==> src/rtl/dmem_arbiter_if.sv <==
// Bundle of the core (c_*), debug (d_*) and memory (m_*) buses seen by dmem_arbiter.
// slave is the arbiter's view; master is the surrounding core/debugger/memory view.
interface dmem_arbiter_if #(
    parameter int AW = 10,
    parameter int DW = 32
);
    logic            c_req;
    logic            c_we;
    logic [AW-1:0]   c_addr;
    logic [DW-1:0]   c_wdata;
    logic [DW/8-1:0] c_wmask;
    logic            c_gnt;
    logic            c_stall;
    logic            c_rvalid;
    logic [DW-1:0]   c_rdata;

    logic            d_req;
    logic            d_we;
    logic [AW-1:0]   d_addr;
    logic [DW-1:0]   d_wdata;
    logic [DW/8-1:0] d_wmask;
    logic            d_lock;
    logic            d_gnt;
    logic            d_rvalid;
    logic [DW-1:0]   d_rdata;

    logic            m_en;
    logic            m_we;
    logic [AW-1:0]   m_addr;
    logic [DW-1:0]   m_wdata;
    logic [DW/8-1:0] m_wmask;
    logic [DW-1:0]   m_rdata;

    modport slave (
        input  c_req, c_we, c_addr, c_wdata, c_wmask,
        output c_gnt, c_stall, c_rvalid, c_rdata,
        input  d_req, d_we, d_addr, d_wdata, d_wmask, d_lock,
        output d_gnt, d_rvalid, d_rdata,
        output m_en, m_we, m_addr, m_wdata, m_wmask,
        input  m_rdata
    );

    modport master (
        output c_req, c_we, c_addr, c_wdata, c_wmask,
        input  c_gnt, c_stall, c_rvalid, c_rdata,
        output d_req, d_we, d_addr, d_wdata, d_wmask, d_lock,
        input  d_gnt, d_rvalid, d_rdata,
        input  m_en, m_we, m_addr, m_wdata, m_wmask,
        output m_rdata
    );
endinterface

==> src/rtl/dmem_arbiter.sv <==
// Round-robin arbiter sharing a single-port data memory between the core (C) and a
// debug/loader port (D), with a debug lock for exclusive bursts and read-data routing.
module dmem_arbiter #(
    parameter int AW = 10,
    parameter int DW = 32
) (
    input logic           clk,
    input logic           rst,
    dmem_arbiter_if.slave bus
);
    typedef enum logic {OPEN, LOCKED} mode_e;

    mode_e mode_q, mode_d;
    logic  last_q, last_d;
    logic  rpend_q, rpend_d;
    logic  rsel_q, rsel_d;

    logic            gnt_c, gnt_d;
    logic            we_mux;
    logic [AW-1:0]   addr_mux;
    logic [DW-1:0]   wdata_mux;
    logic [DW/8-1:0] wmask_mux;

    always_ff @(posedge clk or negedge rst) begin
        if (!rst) begin
            mode_q  <= OPEN;
            last_q  <= 1'b1;
            rpend_q <= 1'b0;
            rsel_q  <= 1'b0;
        end else begin
            mode_q  <= mode_d;
            last_q  <= last_d;
            rpend_q <= rpend_d;
            rsel_q  <= rsel_d;
        end
    end

    always_comb begin
        gnt_c  = 1'b0;
        gnt_d  = 1'b0;
        mode_d = mode_q;
        last_d = last_q;

        // Grants are gated by reset so nothing reaches memory while rst is low.
        if (rst) begin
            if (mode_q == LOCKED && bus.d_lock) begin
                gnt_d = bus.d_req;
            end else if (bus.c_req && bus.d_req) begin
                // Releasing a lock hands the contested cycle to the core.
                if (mode_q == LOCKED || last_q) gnt_c = 1'b1;
                else                            gnt_d = 1'b1;
            end else begin
                gnt_c = bus.c_req;
                gnt_d = bus.d_req;
            end
        end

        if (gnt_c)      last_d = 1'b0;
        else if (gnt_d) last_d = 1'b1;

        unique case (mode_q)
            OPEN:    if (gnt_d && bus.d_lock) mode_d = LOCKED;
            LOCKED:  if (!bus.d_lock)         mode_d = OPEN;
            default: mode_d = OPEN;
        endcase
    end

    always_comb begin
        we_mux    = 1'b0;
        addr_mux  = bus.c_addr;
        wdata_mux = bus.c_wdata;
        wmask_mux = '0;
        if (gnt_c) begin
            we_mux    = bus.c_we;
            wmask_mux = bus.c_wmask;
        end else if (gnt_d) begin
            we_mux    = bus.d_we;
            addr_mux  = bus.d_addr;
            wdata_mux = bus.d_wdata;
            wmask_mux = bus.d_wmask;
        end
    end

    always_comb begin
        rpend_d = (gnt_c | gnt_d) & ~we_mux;
        rsel_d  = gnt_d;
    end

    assign bus.m_en     = gnt_c | gnt_d;
    assign bus.m_we     = we_mux;
    assign bus.m_addr   = addr_mux;
    assign bus.m_wdata  = wdata_mux;
    assign bus.m_wmask  = wmask_mux;

    assign bus.c_gnt    = gnt_c;
    assign bus.d_gnt    = gnt_d;
    assign bus.c_stall  = rst & bus.c_req & ~gnt_c;

    assign bus.c_rvalid = rpend_q & ~rsel_q;
    assign bus.d_rvalid = rpend_q & rsel_q;
    assign bus.c_rdata  = bus.m_rdata;
    assign bus.d_rdata  = bus.m_rdata;
endmodule

==> src/flat_wrapper.sv <==
// flat-port wrapper written by rule: the top's interface ports become plain ports
module dmem_arbiter_flat 
#(
    parameter int AW = 10,
    parameter int DW = 32
)
  (clk, rst, bus_c_req, bus_c_we, bus_c_addr, bus_c_wdata, bus_c_wmask, bus_c_gnt, bus_c_stall, bus_c_rvalid, bus_c_rdata, bus_d_req, bus_d_we, bus_d_addr, bus_d_wdata, bus_d_wmask, bus_d_lock, bus_d_gnt, bus_d_rvalid, bus_d_rdata, bus_m_en, bus_m_we, bus_m_addr, bus_m_wdata, bus_m_wmask, bus_m_rdata);
  dmem_arbiter_if #(.AW(AW), .DW(DW)) bus_i ();
  input logic clk;
  input logic rst;
  input wire logic [$bits(bus_i.c_req)-1:0] bus_c_req;
  input wire logic [$bits(bus_i.c_we)-1:0] bus_c_we;
  input wire logic [$bits(bus_i.c_addr)-1:0] bus_c_addr;
  input wire logic [$bits(bus_i.c_wdata)-1:0] bus_c_wdata;
  input wire logic [$bits(bus_i.c_wmask)-1:0] bus_c_wmask;
  output wire logic [$bits(bus_i.c_gnt)-1:0] bus_c_gnt;
  output wire logic [$bits(bus_i.c_stall)-1:0] bus_c_stall;
  output wire logic [$bits(bus_i.c_rvalid)-1:0] bus_c_rvalid;
  output wire logic [$bits(bus_i.c_rdata)-1:0] bus_c_rdata;
  input wire logic [$bits(bus_i.d_req)-1:0] bus_d_req;
  input wire logic [$bits(bus_i.d_we)-1:0] bus_d_we;
  input wire logic [$bits(bus_i.d_addr)-1:0] bus_d_addr;
  input wire logic [$bits(bus_i.d_wdata)-1:0] bus_d_wdata;
  input wire logic [$bits(bus_i.d_wmask)-1:0] bus_d_wmask;
  input wire logic [$bits(bus_i.d_lock)-1:0] bus_d_lock;
  output wire logic [$bits(bus_i.d_gnt)-1:0] bus_d_gnt;
  output wire logic [$bits(bus_i.d_rvalid)-1:0] bus_d_rvalid;
  output wire logic [$bits(bus_i.d_rdata)-1:0] bus_d_rdata;
  output wire logic [$bits(bus_i.m_en)-1:0] bus_m_en;
  output wire logic [$bits(bus_i.m_we)-1:0] bus_m_we;
  output wire logic [$bits(bus_i.m_addr)-1:0] bus_m_addr;
  output wire logic [$bits(bus_i.m_wdata)-1:0] bus_m_wdata;
  output wire logic [$bits(bus_i.m_wmask)-1:0] bus_m_wmask;
  input wire logic [$bits(bus_i.m_rdata)-1:0] bus_m_rdata;
  assign bus_i.c_req = bus_c_req;
  assign bus_i.c_we = bus_c_we;
  assign bus_i.c_addr = bus_c_addr;
  assign bus_i.c_wdata = bus_c_wdata;
  assign bus_i.c_wmask = bus_c_wmask;
  assign bus_c_gnt = bus_i.c_gnt;
  assign bus_c_stall = bus_i.c_stall;
  assign bus_c_rvalid = bus_i.c_rvalid;
  assign bus_c_rdata = bus_i.c_rdata;
  assign bus_i.d_req = bus_d_req;
  assign bus_i.d_we = bus_d_we;
  assign bus_i.d_addr = bus_d_addr;
  assign bus_i.d_wdata = bus_d_wdata;
  assign bus_i.d_wmask = bus_d_wmask;
  assign bus_i.d_lock = bus_d_lock;
  assign bus_d_gnt = bus_i.d_gnt;
  assign bus_d_rvalid = bus_i.d_rvalid;
  assign bus_d_rdata = bus_i.d_rdata;
  assign bus_m_en = bus_i.m_en;
  assign bus_m_we = bus_i.m_we;
  assign bus_m_addr = bus_i.m_addr;
  assign bus_m_wdata = bus_i.m_wdata;
  assign bus_m_wmask = bus_i.m_wmask;
  assign bus_i.m_rdata = bus_m_rdata;
  dmem_arbiter #(.AW(AW), .DW(DW)) u_core (.clk(clk), .rst(rst), .bus(bus_i));
endmodule
==> config.mk <==
export PLATFORM = ihp-sg13g2
export DESIGN_NAME = dmem_arbiter_flat
export DESIGN_NICKNAME = d
export VERILOG_FILES = /design/src/rtl/dmem_arbiter_if.sv /design/src/rtl/dmem_arbiter.sv /design/src/flat_wrapper.sv
export SDC_FILE = /design/constraint.sdc
export NUM_CORES = 1
export LEC_CHECK = 0
export BUFFER_PORTS_ARGS = -buffer_cell sg13g2_buf_4
export CORE_UTILIZATION = 26
export CTS_CLUSTER_DIAMETER = 120
export DETAILED_ROUTE_END_ITERATION = 6
export PLACE_DENSITY = 0.83
export RECOVER_POWER = 50
export SLEW_MARGIN = 10
export SYNTH_ARGS = -nofsm -noshare
export SYNTH_HDL_FRONTEND = slang
export SYNTH_SLANG_ARGS = --single-unit
==> constraint.sdc <==
create_clock -name clk -period 1.12 [get_ports clk]
set_input_delay 0.224 -clock clk [delete_from_list [all_inputs] [get_ports clk]]
set_output_delay 0.224 -clock clk [all_outputs]
set_load 0.03 [all_outputs]
==> results of run 1 <==
## final timing paths
path	startpoint	endpoint	slack, ns	cells past startpoint
max	u_core.mode_q	bus_m_wdata[7]	-0.31	7
min	bus_d_lock	u_core.mode_q	0.32	4
max reg2reg	u_core.mode_q	u_core.last_q	-0.04	11
min reg2reg	u_core.last_q	u_core.last_q	0.39	2
max in group asynchronous	rst	u_core.last_q	0.68	2
min in group asynchronous	rst	u_core.rpend_q	0.42	2
## routing by layer
layer / global-route usage / vias up / wire length, µm / share of wire
Metal5: 0 / - / 0 / 0
Metal3: 0.108 / 11 / 3540 / 0.43
Metal4: 0.00184 / 0 / 20 / 0.0024
Metal2: 0.182 / 527 / 4710 / 0.57
Metal1: - / 688 / - / -
## tightest hold or removal path, delay by kind of cell
kind	cells	cell delay, ns
buffers and inverters	3	0.18
AO/OA/AOI/OAI	1	0.03
## power breakdown
| group | internal, mW | switching (mW) |
|---|---|---|
| clock network | 0.107 | 0.0406 |
| registers | 0.215 | 0.00524 |
| logic | 0.614 | 0.348 |
| total | 0.936 | 0.393 |
## area by class of cell
class                   instances  area (µm²)  share of cell area
multi-input cells              68        1120               0.254
inverters                       9        56.2              0.0128
clock buffers                   4        50.8              0.0115
flip-flops and latches          4         198              0.0449
repair buffers                187        2980               0.677
## cells in the mapped netlist
library cell / instances / area (µm²)
a21o_1: 2 / 25.4
a21oi_1: 1 / 9.07
a221oi_1: 1 / 14.5
and2_1: 5 / 45.4
and4_1: 1 / 14.5
buf_1: 65 / 472
buf_16: 5 / 227
buf_8: 1 / 23.6
dfrbpq_1: 4 / 196
inv_1: 9 / 49.0
mux2_1: 42 / 762
mux2_2: 1 / 20.0
nand2_1: 2 / 14.5
nand3_1: 1 / 9.07
nand3b_1: 1 / 12.7
nand4_1: 4 / 43.5
nor2b_1: 1 / 9.07
o21ai_1: 5 / 45.4
or2_2: 1 / 10.9
## cells in the final DEF, fill, tap and decap left out, drive strengths merged
master  synthesis  routed
nand2           2       2
nor2b           1       1
a21oi           1       1
o21ai           5       5
nand3b          1       1
and2            5       5
and4            1       1
inv             9       9
nand3           1       1
mux2           43      43
dfrbpq          4       4
or2             1       1
a221oi          1       1
buf            71     191
a21o            2       2
nand4           4       4
## flip-flops by register name, summed over array words and instances, names as in the netlist
register and count:
u_core.last_q 1, u_core.rsel_q 1, u_core.rpend_q 1, u_core.mode_q 1
## kinds of logic after synthesis
logic type,synth area share
AO/OA/AOI/OAI,0.0471
buffers and inverters,0.385
flip-flops,0.0978
multiplexers,0.390
AND/OR/NAND/NOR,0.0797
## what timing repair did
action / 4_1_cts / 5_1_grt
pin swaps: 3 / 7
resized for setup: 25 / 30
endpoints found under the setup margin: 51 / 53
setup buffers: 7 / 5
==> impl_summary.txt, run 1 <==
----------------------------------------------------
[Global route]
  Largest net degree at the start of global routing ... 9
  Global-route wire length before repair ... roughly 12000 µm
  Antenna violations before repair ... 0
  Number of global-route vias before repair ... ~1400
  Total Routing Usage GR ... 0.0703
  Overflow left after global routing ... 0

[Worst setup path]
  Cell-by-cell trace of the critical path ... mux2_1, o21ai_1, buf_2, buf_16, buf_16, mux2_2, buf_8
  Critical path capture point type ... primary output
  Crit path launch type ... register
  Crit path max-delay cell type ... dfrbpq_2
  Classification of the worst setup path ... reg2out
  Data arrival time at the worst-slack endpoint ... roughly 1.2 ns
  Delay of the slowest cell on the worst path ... 0.19 ns
  Number of buffer and inverter stages on the critical path ... 4
  Endpoint required time on the critical path ... roughly 0.90 ns
  Kind of cell with the highest combined delay on the critical path ... buffers and inverters
  Maximum net fanout on the critical path ... 8
  CP most frequent cell ... buf_16

[Floorplan]
  Well tap count ... 0
  Width of the die ... between 100 and 150 µm
  Row Count ... 22
  Starting density of the core ... 0.276
  Height of the chip ... 123 µm
  Top-level port count ... about 250
  Area of the core ... slightly above 7000 µm²
  Die footprint ... ~15000 µm²

[Cells and area]
  Final Util ... 0.607
  Final Net Count ... about 400
  Number of antenna repair diodes ... 0
  Non-filler cells in the finished layout ... 272
  Fill count ... about 400
  Ratio of cells with drive above 1 in the final layout ... 0.820
  Area added between synthesis and finish ... 120%
  Post-layout instance area ... 4410 µm²

[Placement]
  Estimated wirelength of the detail-placed design ... 7350 µm
  Placed cell area ... about 3800 µm²
  Count of input and output buffers ... around 150
  Placed cells ... ~260
  Setup WS pre-CTS ... -0.234 ns
  Final weighted congestion in routability-driven placement ... around 0.64

[CTS]
  Number of clock sinks ... 4
  Number of buffers inserted during clock tree synthesis ... 3
  Largest buffer count on any clock path ... 2
  Clk slew on worst S/H paths ... about 0.03 ns
  H-tree Lvls ... 1
  Hold-fix buffers at CTS ... 0
  Clock network latency to the later pin of the worst-skew pair ... roughly 0.15 ns
  Clock root cell ... buf_4
  CTS tree ... done

[STA]
  Fmax achieved ... around 0.7 GHz
  Worst Slack Setup Final ... -0.306 ns
  Total count of max-transition violations in the final report ... 0
  Final hold violations ... 0
  Tightest slew margin relative to the limit ... 0.945
  Clock Skews ... 0.000899 ns
  Transition time at the pin with the least slew margin ... ~0.14 ns
  Setup violators final ... 52
  Final worst-path cycle share ... 1.27
  RSZ-0062 raised after global routing ... yes
  Max-fanout violation count ... 0
  Final critical-path required period ... ~1.4 ns
  Setup TNS ... -13.58 ns
  Worst hold margin ... roughly 0.32 ns

[Pwr]
  Design Power ... between 1 and 1.5 mW
  Total leakage power ... approximately 240 nW
  Power per Cell Area ... roughly 300 nW/µm²
  Worst VDD drop ... about 0.0017 V

[Drt]
  Total wirelength of the detailed-routed design ... 8270 µm
  DR iter-0 viols ... between 40 and 50
  Count of nets left with antenna violations after detail routing ... 0
  1st-pass router iterations ... 4
  Number of vias after detailed routing ... about 1200
  Drt via density ... 4.51
  Wire length per cell after detailed routing ... 30.4 µm
  Drc violations ... 0

[Job]
  Max Cap Violations ... 0

[Logic synthesis]
  Register area share after synthesis ... 0.0978
  Yosys Warn Count ... 1
  Mapped Area ... approximately 2000 µm²
  Avg Synthesized Cell Area ... 13.2 µm²
  Mapped Nets ... 283
  Post-synthesis register bit count ... 4
  Number of different library cells in the post-synthesis netlist ... 19
  Synthesized netlist cell count ... 152

[Status]
  Run status ... finished, violations left
  Violated checks ... setup timing

[Worst hold path]
  Worst min-delay path category ... in2reg

----------------------------------------------------
Power figures use the tool's default switching activity.
==> inputs of run 2 (changes only) <==
--- a/config.mk
+++ b/config.mk
@@ -6,6 +6,7 @@
 export NUM_CORES = 1
 export LEC_CHECK = 0
 export BUFFER_PORTS_ARGS = -buffer_cell sg13g2_buf_4
+export CORE_MARGIN = 25
 export CORE_UTILIZATION = 26
 export CTS_CLUSTER_DIAMETER = 120
 export DETAILED_ROUTE_END_ITERATION = 6
==> run 2 against run 1 <==
  * The flow still finishes with violations (setup timing)
  * Combinational power decreased by 1%
  * Worst setup slack about the same
  * Die area increased by 26%
==> impl_summary.txt, run 2 (synthesis results as in run 1) <==
----------------------------------------------------
[Status]
  Run status ... finished, violations left (unchanged)
  Violated checks ... setup timing (unchanged)

[Worst setup path]
  Kind of cell with the highest combined delay on the critical path ... buffers and inverters (unchanged)
  Endpoint required time on the critical path ... 0.90 ns (about the same)
  Reg-to-reg critical path startpoint ... u_core.mode_q (unchanged)
  Number of buffer and inverter stages on the critical path ... 4 (unchanged)
  Critical path capture point type ... primary output (unchanged)
  Reg2reg path depth ... 9 (was 11)
  Data arrival time at the worst-slack endpoint ... 1.20 ns (about the same)
  Crit path launch type ... register (unchanged)
  Crit path max-delay cell type ... dfrbpq_2 (unchanged)
  Classification of the worst setup path ... reg2out (unchanged)
  Delay of the slowest cell on the worst path ... 0.19 ns (about the same)
  Maximum net fanout on the critical path ... 8 (unchanged)
  Cell-by-cell trace of the critical path ... mux2_1, o21ai_1, buf_2, buf_8, buf_16, mux2_2, buf_4 (was mux2_1, o21ai_1, buf_2, buf_16, buf_16, mux2_2, buf_8)
  Setup slack of the worst register-to-register path ... 0.04 ns (was -0.04 ns)
  Endpoint of the lowest-slack register-to-register path ... u_core.last_q (unchanged)

[Floorplan]
  Row Count ... 22 (unchanged)
  Area of the core ... 7220 µm² (was 7260 µm²)
  Height of the chip ... 138 µm (was 123 µm)
  Starting density of the core ... 0.277 (was 0.276)
  Well tap count ... 0 (unchanged)
  Width of the die ... 138 µm (was 123 µm)
  Top-level port count ... 248 (unchanged)
  Die footprint ... 19000 µm² (was 15100 µm²)

[CTS]
  Number of clock sinks ... 4 (unchanged)
  Hold-fix buffers at CTS ... 0 (unchanged)
  Number of buffers inserted during clock tree synthesis ... 3 (unchanged)
  Clock root cell ... buf_4 (unchanged)
  CTS tree ... done (unchanged)
  Largest buffer count on any clock path ... 2 (unchanged)
  H-tree Lvls ... 1 (unchanged)
  Clk slew on worst S/H paths ... 0.03 ns (about the same)
  Clock network latency to the later pin of the worst-skew pair ... 0.15 ns (about the same)

[Cells and area]
  Area added between synthesis and finish ... 116% (was 120%)
  Number of antenna repair diodes ... 0 (unchanged)
  Commonest non-fill, non-tap cell in the layout ... buf_4 (unchanged)
  Final Util ... 0.600 (was 0.607)
  Ratio of cells with drive above 1 in the final layout ... 0.804 (was 0.820)
  Footprint of the flip-flops and latches ... 200 µm² (was 198 µm²)
  Highest-count cells in the layout ignoring fill and taps ... buf_4, mux2_2, buf_8, buf_1, inv_1 (unchanged)
  Post-layout instance area ... 4330 µm² (was 4410 µm²)
  Fill count ... 376 (was 402)
  Multi-input combinational cell area ... 1120 µm² (unchanged)
  Final Net Count ... 403 (was 404)

[STA]
  Worst Slack Setup Final ... -0.306 ns (about the same)
  Setup violators final ... 51 (was 52)
  Final critical-path required period ... 1.43 ns (about the same)
  Transition time at the pin with the least slew margin ... 0.140 ns (was 0.139 ns)
  RSZ-0062 raised after global routing ... yes (unchanged)
  Total count of max-transition violations in the final report ... 0 (unchanged)
  Fmax achieved ... 0.701 GHz (about the same)
  Final hold violations ... 0 (unchanged)
  Tightest slew margin relative to the limit ... 0.944 (was 0.945)
  Max-fanout violation count ... 0 (unchanged)
  Setup TNS ... -14.01 ns (was -13.58 ns)
  Final worst-path cycle share ... 1.27 (about the same)
  Clock Skews ... 0.000567 ns (was 0.000899 ns)

[Job]
  Max Cap Violations ... 0 (unchanged)

[Worst hold path]
  Count of cells along the worst hold path ... 4 (unchanged)
  Destination of the worst hold path ... u_core.mode_q (unchanged)
  Worst min-delay path startpoint ... bus_d_lock (unchanged)
  Worst min-delay path category ... in2reg (unchanged)

[Drt]
  1st-pass router iterations ... 4 (unchanged)
  Wire length per cell after detailed routing ... 34.7 µm (was 30.4 µm)
  Metal4 routed wirelength ... 207 µm (was 20 µm)
  DR iter-0 viols ... 83 (was 45)
  Total wirelength of the detailed-routed design ... 9410 µm (was 8270 µm)
  Drt via density ... 4.61 (was 4.51)
  Drc violations ... 0 (unchanged)
  Count of nets left with antenna violations after detail routing ... 0 (unchanged)
  Number of vias after detailed routing ... 1248 (was 1226)
  Wire length on Metal2 ... 5310 µm (was 4710 µm)
  Amount of wire on Metal3 after detailed routing ... 3880 µm (was 3540 µm)

[Global route]
  Global-route wire length before repair ... 12700 µm (was 11600 µm)
  Antenna violations before repair ... 0 (unchanged)
  Number of global-route vias before repair ... 1361 (was 1379)
  Largest net degree at the start of global routing ... 9 (unchanged)
  Overflow left after global routing ... 0 (unchanged)
  Total Routing Usage GR ... 0.0630 (was 0.0703)

[Placement]
  Final weighted congestion in routability-driven placement ... 0.585 (was 0.641)
  Count of input and output buffers ... 151 (unchanged)
  Placed cell area ... 3800 µm² (was 3810 µm²)
  Estimated wirelength of the detail-placed design ... 8470 µm (was 7350 µm)

[Pwr]
  Worst VDD drop ... 0.00305 V (was 0.00171 V)
  Design Power ... 1.32 mW (was 1.33 mW)
  Power per Cell Area ... 305 nW/µm² (was 302 nW/µm²)
  Total leakage power ... 243 nW (was 238 nW)

----------------------------------------------------
==> run 2: cell count changes in the layout (fill, tap and decap cells not counted), moves of 2 or more <==
cell    delta
and2_2     +2
buf_4      -7
buf_1      +6
and2_1     -2
==> run 2: metal layers <==
metal | track usage | vias to the layer above | part of all wire
Metal2 | 0.162 | 531 | 0.56
Metal3 | 0.0950 | 32 | 0.41
Metal1 | - | 685 | -
Metal5 | 0 | - | 0
Metal4 | 0.00235 | 0 | 0.022
==> run 2: worst max-delay path by stage <==
| stage | startpoint | end | slack [ns] | depth (start not counted) |
|---|---|---|---|---|
| after global placement | bus_d_lock | bus_m_wdata[15] | -0.17 | 7 |
| final | u_core.mode_q | bus_m_wdata[15] | -0.31 | 7 |
| after detailed placement | bus_d_lock | bus_m_wdata[3] | -0.18 | 7 |
| after global routing | u_core.mode_q | bus_m_wdata[15] | -0.36 | 7 |
| after CTS | u_core.mode_q | bus_m_wdata[19] | -0.28 | 6 |
| after floorplan | u_core.mode_q | bus_m_addr[0] | -0.01 | 5 |
==> run 2: timing repair <==
action | 4_1_cts | 5_1_grt
setup buffers | 7 | 7
pin swaps | 3 | 4
gates resized for setup | 22 | 26
setup endpoints to repair | 51 | 51
==> run 2: final cells by class <==
type	instances	share of cell area
Multi-Input combinational cell	68	0.258
Inverter	9	0.0121
Sequential cell	4	0.0461
Clock buffer	4	0.0117
Timing Repair Buffer	186	0.672
==> run 2: stage by stage <==
| step | cells | hold WS, ns | worst slack [ns] |
|---|---|---|---|
| global route | 271 | 0.319 | -0.365 |
| floorplan | 152 | 0.284 | -0.0123 |
| CTS | 265 | 0.289 | -0.282 |
| finish | 271 | 0.302 | -0.306 |
| detailed placement | 254 | 0.371 | -0.184 |
| global placement | 254 | 0.367 | -0.169 |
==> run 2: tightest hold or removal path: cells and delay by family <==
family,cells,cell delay (ns)
AOI/OAI and AO/OA,1,0.03
buffers and inverters,3,0.18
==> run 2: where the power goes <==
part           total [mW]  internal, mW  switching, mW
Clock               0.149         0.107         0.0421
Combinational       0.951         0.599          0.352
Sequential          0.223         0.217        0.00590
Total                1.32         0.923          0.400
==> inputs of run 3 (changes only) <==
--- a/config.mk
+++ b/config.mk
@@ -6,11 +6,12 @@
 export NUM_CORES = 1
 export LEC_CHECK = 0
 export BUFFER_PORTS_ARGS = -buffer_cell sg13g2_buf_4
+export CORE_ASPECT_RATIO = 1.5
 export CORE_MARGIN = 25
-export CORE_UTILIZATION = 26
+export CORE_UTILIZATION = 31
 export CTS_CLUSTER_DIAMETER = 120
 export DETAILED_ROUTE_END_ITERATION = 6
-export PLACE_DENSITY = 0.83
+export PLACE_DENSITY = 0.93
 export RECOVER_POWER = 50
 export SLEW_MARGIN = 10
 export SYNTH_ARGS = -nofsm -noshare
==> constraint.sdc (replaced) <==
create_clock -name clk -period 1.83 [get_ports clk]
set_input_delay 0.366 -clock clk [delete_from_list [all_inputs] [get_ports clk]]
set_output_delay 0.366 -clock clk [all_outputs]
set_load 0.03 [all_outputs]
==> run 3 against run 2 <==
  * The run now ends clean
  * Die area decreased by 9.6%
  * Sequential power fell by 39%
  * First-iteration DRC count is the same
  * Utilization shrank 1.1 points
  * Flip-flop and latch count unchanged
  * Via count fell by 2.6%
  * Global-route usage up 0.74 points
  * Worst hold slack improved by 0.014 ns
  * Register-to-register slack improved by 0.79 ns
  * Clock power decreased by 43%
  * Total power down 49%
  * Largest cell class unchanged
==> impl_summary.txt, run 3 (synthesis results as in run 1) <==
----------------------------------------------------
[Drt]
  Number of vias after detailed routing ... 1216 (was 1248)
  Wire length on Metal2 ... 4540 µm (was 5310 µm)
  Count of nets left with antenna violations after detail routing ... 0 (unchanged)
  Total wirelength of the detailed-routed design ... 9110 µm (was 9410 µm)
  Wire length per cell after detailed routing ... 37.2 µm (was 34.7 µm)
  DR iter-0 viols ... 83 (unchanged)
  Metal4 routed wirelength ... 184 µm (was 207 µm)
  Drc violations ... 0 (unchanged)
  Amount of wire on Metal3 after detailed routing ... 4390 µm (was 3880 µm)
  1st-pass router iterations ... 4 (unchanged)
  Drt via density ... 4.96 (was 4.61)

[Floorplan]
  Row Count ... 25 (was 22)
  Height of the chip ... 148 µm (was 138 µm)
  Die footprint ... 17200 µm² (was 19000 µm²)
  Starting density of the core ... 0.327 (was 0.277)
  Well tap count ... 0 (unchanged)
  Width of the die ... 116 µm (was 138 µm)
  Top-level port count ... 248 (unchanged)
  Area of the core ... 6120 µm² (was 7220 µm²)

[Worst setup path]
  Crit path launch type ... input port (was register)
  Critical path capture point type ... primary output (unchanged)
  Delay of the slowest cell on the worst path ... 0.20 ns (was 0.19 ns)
  Data arrival time at the worst-slack endpoint ... 1.33 ns (was 1.20 ns)
  CP most frequent cell ... buf_1
  Endpoint required time on the critical path ... 1.46 ns (was 0.90 ns)
  Crit path max-delay cell type ... buf_1 (was dfrbpq_2)
  Cell-by-cell trace of the critical path ... buf_4, mux2_1, o21ai_1, buf_1, buf_1, buf_1, o21ai_1, buf_4 (was mux2_1, o21ai_1, buf_2, buf_8, buf_16, mux2_2, buf_4)
  Classification of the worst setup path ... in2out (was reg2out)
  Maximum net fanout on the critical path ... 8 (unchanged)

[STA]
  Setup violators final ... 0 (was 51)
  Setup TNS ... 0 ns (was -14.01 ns)
  Final worst-path cycle share ... 0.929
  Total count of max-transition violations in the final report ... 0 (unchanged)
  Clock Skews ... 0.000895 ns (was 0.000567 ns)
  Final critical-path required period ... approximately 1.7 ns
  Final hold violations ... 0 (unchanged)
  Tightest slew margin relative to the limit ... 0.913 (was 0.944)
  Fmax achieved ... approximately 0.59 GHz
  Transition time at the pin with the least slew margin ... 0.217 ns (was 0.140 ns)
  RSZ-0062 raised after global routing ... no (was yes)
  Max-fanout violation count ... 0 (unchanged)

[Job]
  Max Cap Violations ... 0 (unchanged)

[Pwr]
  Switching power ... 0.224 mW (was 0.400 mW)
  Proportion of power drawn by combinational gates ... 0.676 (was 0.719)
  Total leakage power ... 200 nW (was 243 nW)
  Relative contribution of the clock network to total power ... 0.125 (was 0.113)
  Internal power summed over all cells ... 0.453 mW (was 0.923 mW)
  Switching share of total power ... 0.331 (was 0.302)
  Worst VDD drop ... 0.00109 V (was 0.00305 V)
  Flop pwr share ... 0.200 (was 0.168)
  Power per Cell Area ... 188 nW/µm² (was 305 nW/µm²)

[Cells and area]
  Final Util ... 0.588 (was 0.600)
  Footprint of the flip-flops and latches ... 196 µm² (was 200 µm²)
  Multi-input combinational cell area ... 1040 µm² (was 1120 µm²)
  Final Net Count ... 378 (was 403)
  Post-layout instance area ... 3600 µm² (was 4330 µm²)
  Fill count ... 332 (was 376)
  Ratio of cells with drive above 1 in the final layout ... 0.657 (was 0.804)
  Area added between synthesis and finish ... 79.9% (was 116%)
  Commonest non-fill, non-tap cell in the layout ... buf_4 (unchanged)
  Highest-count cells in the layout ignoring fill and taps ... buf_4, mux2_1, inv_1 (was buf_4, mux2_2, buf_8, buf_1, inv_1)
  Number of antenna repair diodes ... 0 (unchanged)

[CTS]
  Clk slew on worst S/H paths ... 0.03 ns (about the same)
  Number of buffers inserted during clock tree synthesis ... 3 (unchanged)
  Largest buffer count on any clock path ... 2 (unchanged)
  # resized after CTS ... 0 (was 22)
  Post-CTS Repair Setup Buffers ... 0 (was 7)
  Clock network latency to the later pin of the worst-skew pair ... 0.15 ns (about the same)
  Clock root cell ... buf_4 (unchanged)
  H-tree Lvls ... 1 (unchanged)
  Hold-fix buffers at CTS ... 0 (unchanged)
  CTS tree ... done (unchanged)
  Number of clock sinks ... 4 (unchanged)

[Placement]
  Placed cell area ... 3560 µm² (was 3800 µm²)
  Estimated wirelength of the detail-placed design ... 8620 µm (was 8470 µm)
  Count of input and output buffers ... 151 (unchanged)
  Final weighted congestion in routability-driven placement ... 0.628 (was 0.585)

[Status]
  Run status ... complete, no violations (was finished, violations left)

[Global route]
  Overflow left after global routing ... 0 (unchanged)
  Number of global-route vias before repair ... 1375 (was 1361)
  Global-route wire length before repair ... 12300 µm (was 12700 µm)
  Antenna violations before repair ... 0 (unchanged)
  Largest net degree at the start of global routing ... 9 (unchanged)
  Total Routing Usage GR ... 0.0703 (was 0.0630)

[Worst hold path]
  Worst min-delay path category ... reg2reg (was in2reg)

----------------------------------------------------
run 3: cell types whose count changed in the layout (fill, tap and decap cells not counted), sizes merged:
cell / delta
buf: -26
run 3: cell type report:
| class | instances | share of cell area |
|---|---|---|
| clock buffers | 3 | 0.0121 |
| inverters | 9 | 0.0136 |
| multi-input cells | 68 | 0.288 |
| flip-flops and latches | 4 | 0.0544 |
| repair buffers | 161 | 0.632 |
run 3: worst max-delay path, delay by kind of cell:
kind / cells / cell delay, ns
AO/OA/AOI/OAI: 2 / 0.21
buffers and inverters: 5 / 0.63
multiplexers: 1 / 0.12
run 3: routing by layer:
metal   vias to the layer above  track usage  part of all wire
Metal1                      633            -                 -
Metal2                      553        0.164              0.50
Metal3                       30        0.120              0.48
Metal4                        0      0.00303             0.020
Metal5                        -            0                 0
run 3: power groups by stage:
| stage | Combinational (mW) | Clock [mW] | Sequential (mW) |
|---|---|---|---|
| after floorplan | 0.334 | 0 | 0.135 |
| after global routing | 0.484 | 0.0926 | 0.136 |
| final | 0.458 | 0.0846 | 0.135 |
| after global placement | 0.452 | 0 | 0.136 |
| after detailed placement | 0.462 | 0 | 0.136 |
| after CTS | 0.463 | 0.0863 | 0.136 |
run 3: path summary, 6_finish.rpt:
check	slack (ns)	from	to	depth (start not counted)
max	0.13	bus_d_lock	bus_m_wmask[0]	8
min	0.32	u_core.mode_q	u_core.mode_q	2
max reg2reg	0.83	u_core.mode_q	u_core.rsel_q	5
min reg2reg	0.32	u_core.mode_q	u_core.mode_q	2
max in group asynchronous	1.40	rst	u_core.mode_q	1
min in group asynchronous	0.41	rst	u_core.rpend_q	1
run 3: metrics by stage:
stage | hold WS [ns] | power, mW | setup WS, ns | cells
finish | 0.316 | 0.678 | 0.130 | 245
global route | 0.345 | 0.713 | 0.000786 | 245
CTS | 0.323 | 0.685 | 0.128 | 245
detailed placement | 0.315 | 0.598 | 0.138 | 242
global placement | 0.305 | 0.588 | 0.165 | 242
floorplan | 0.289 | 0.470 | 0.422 | 152
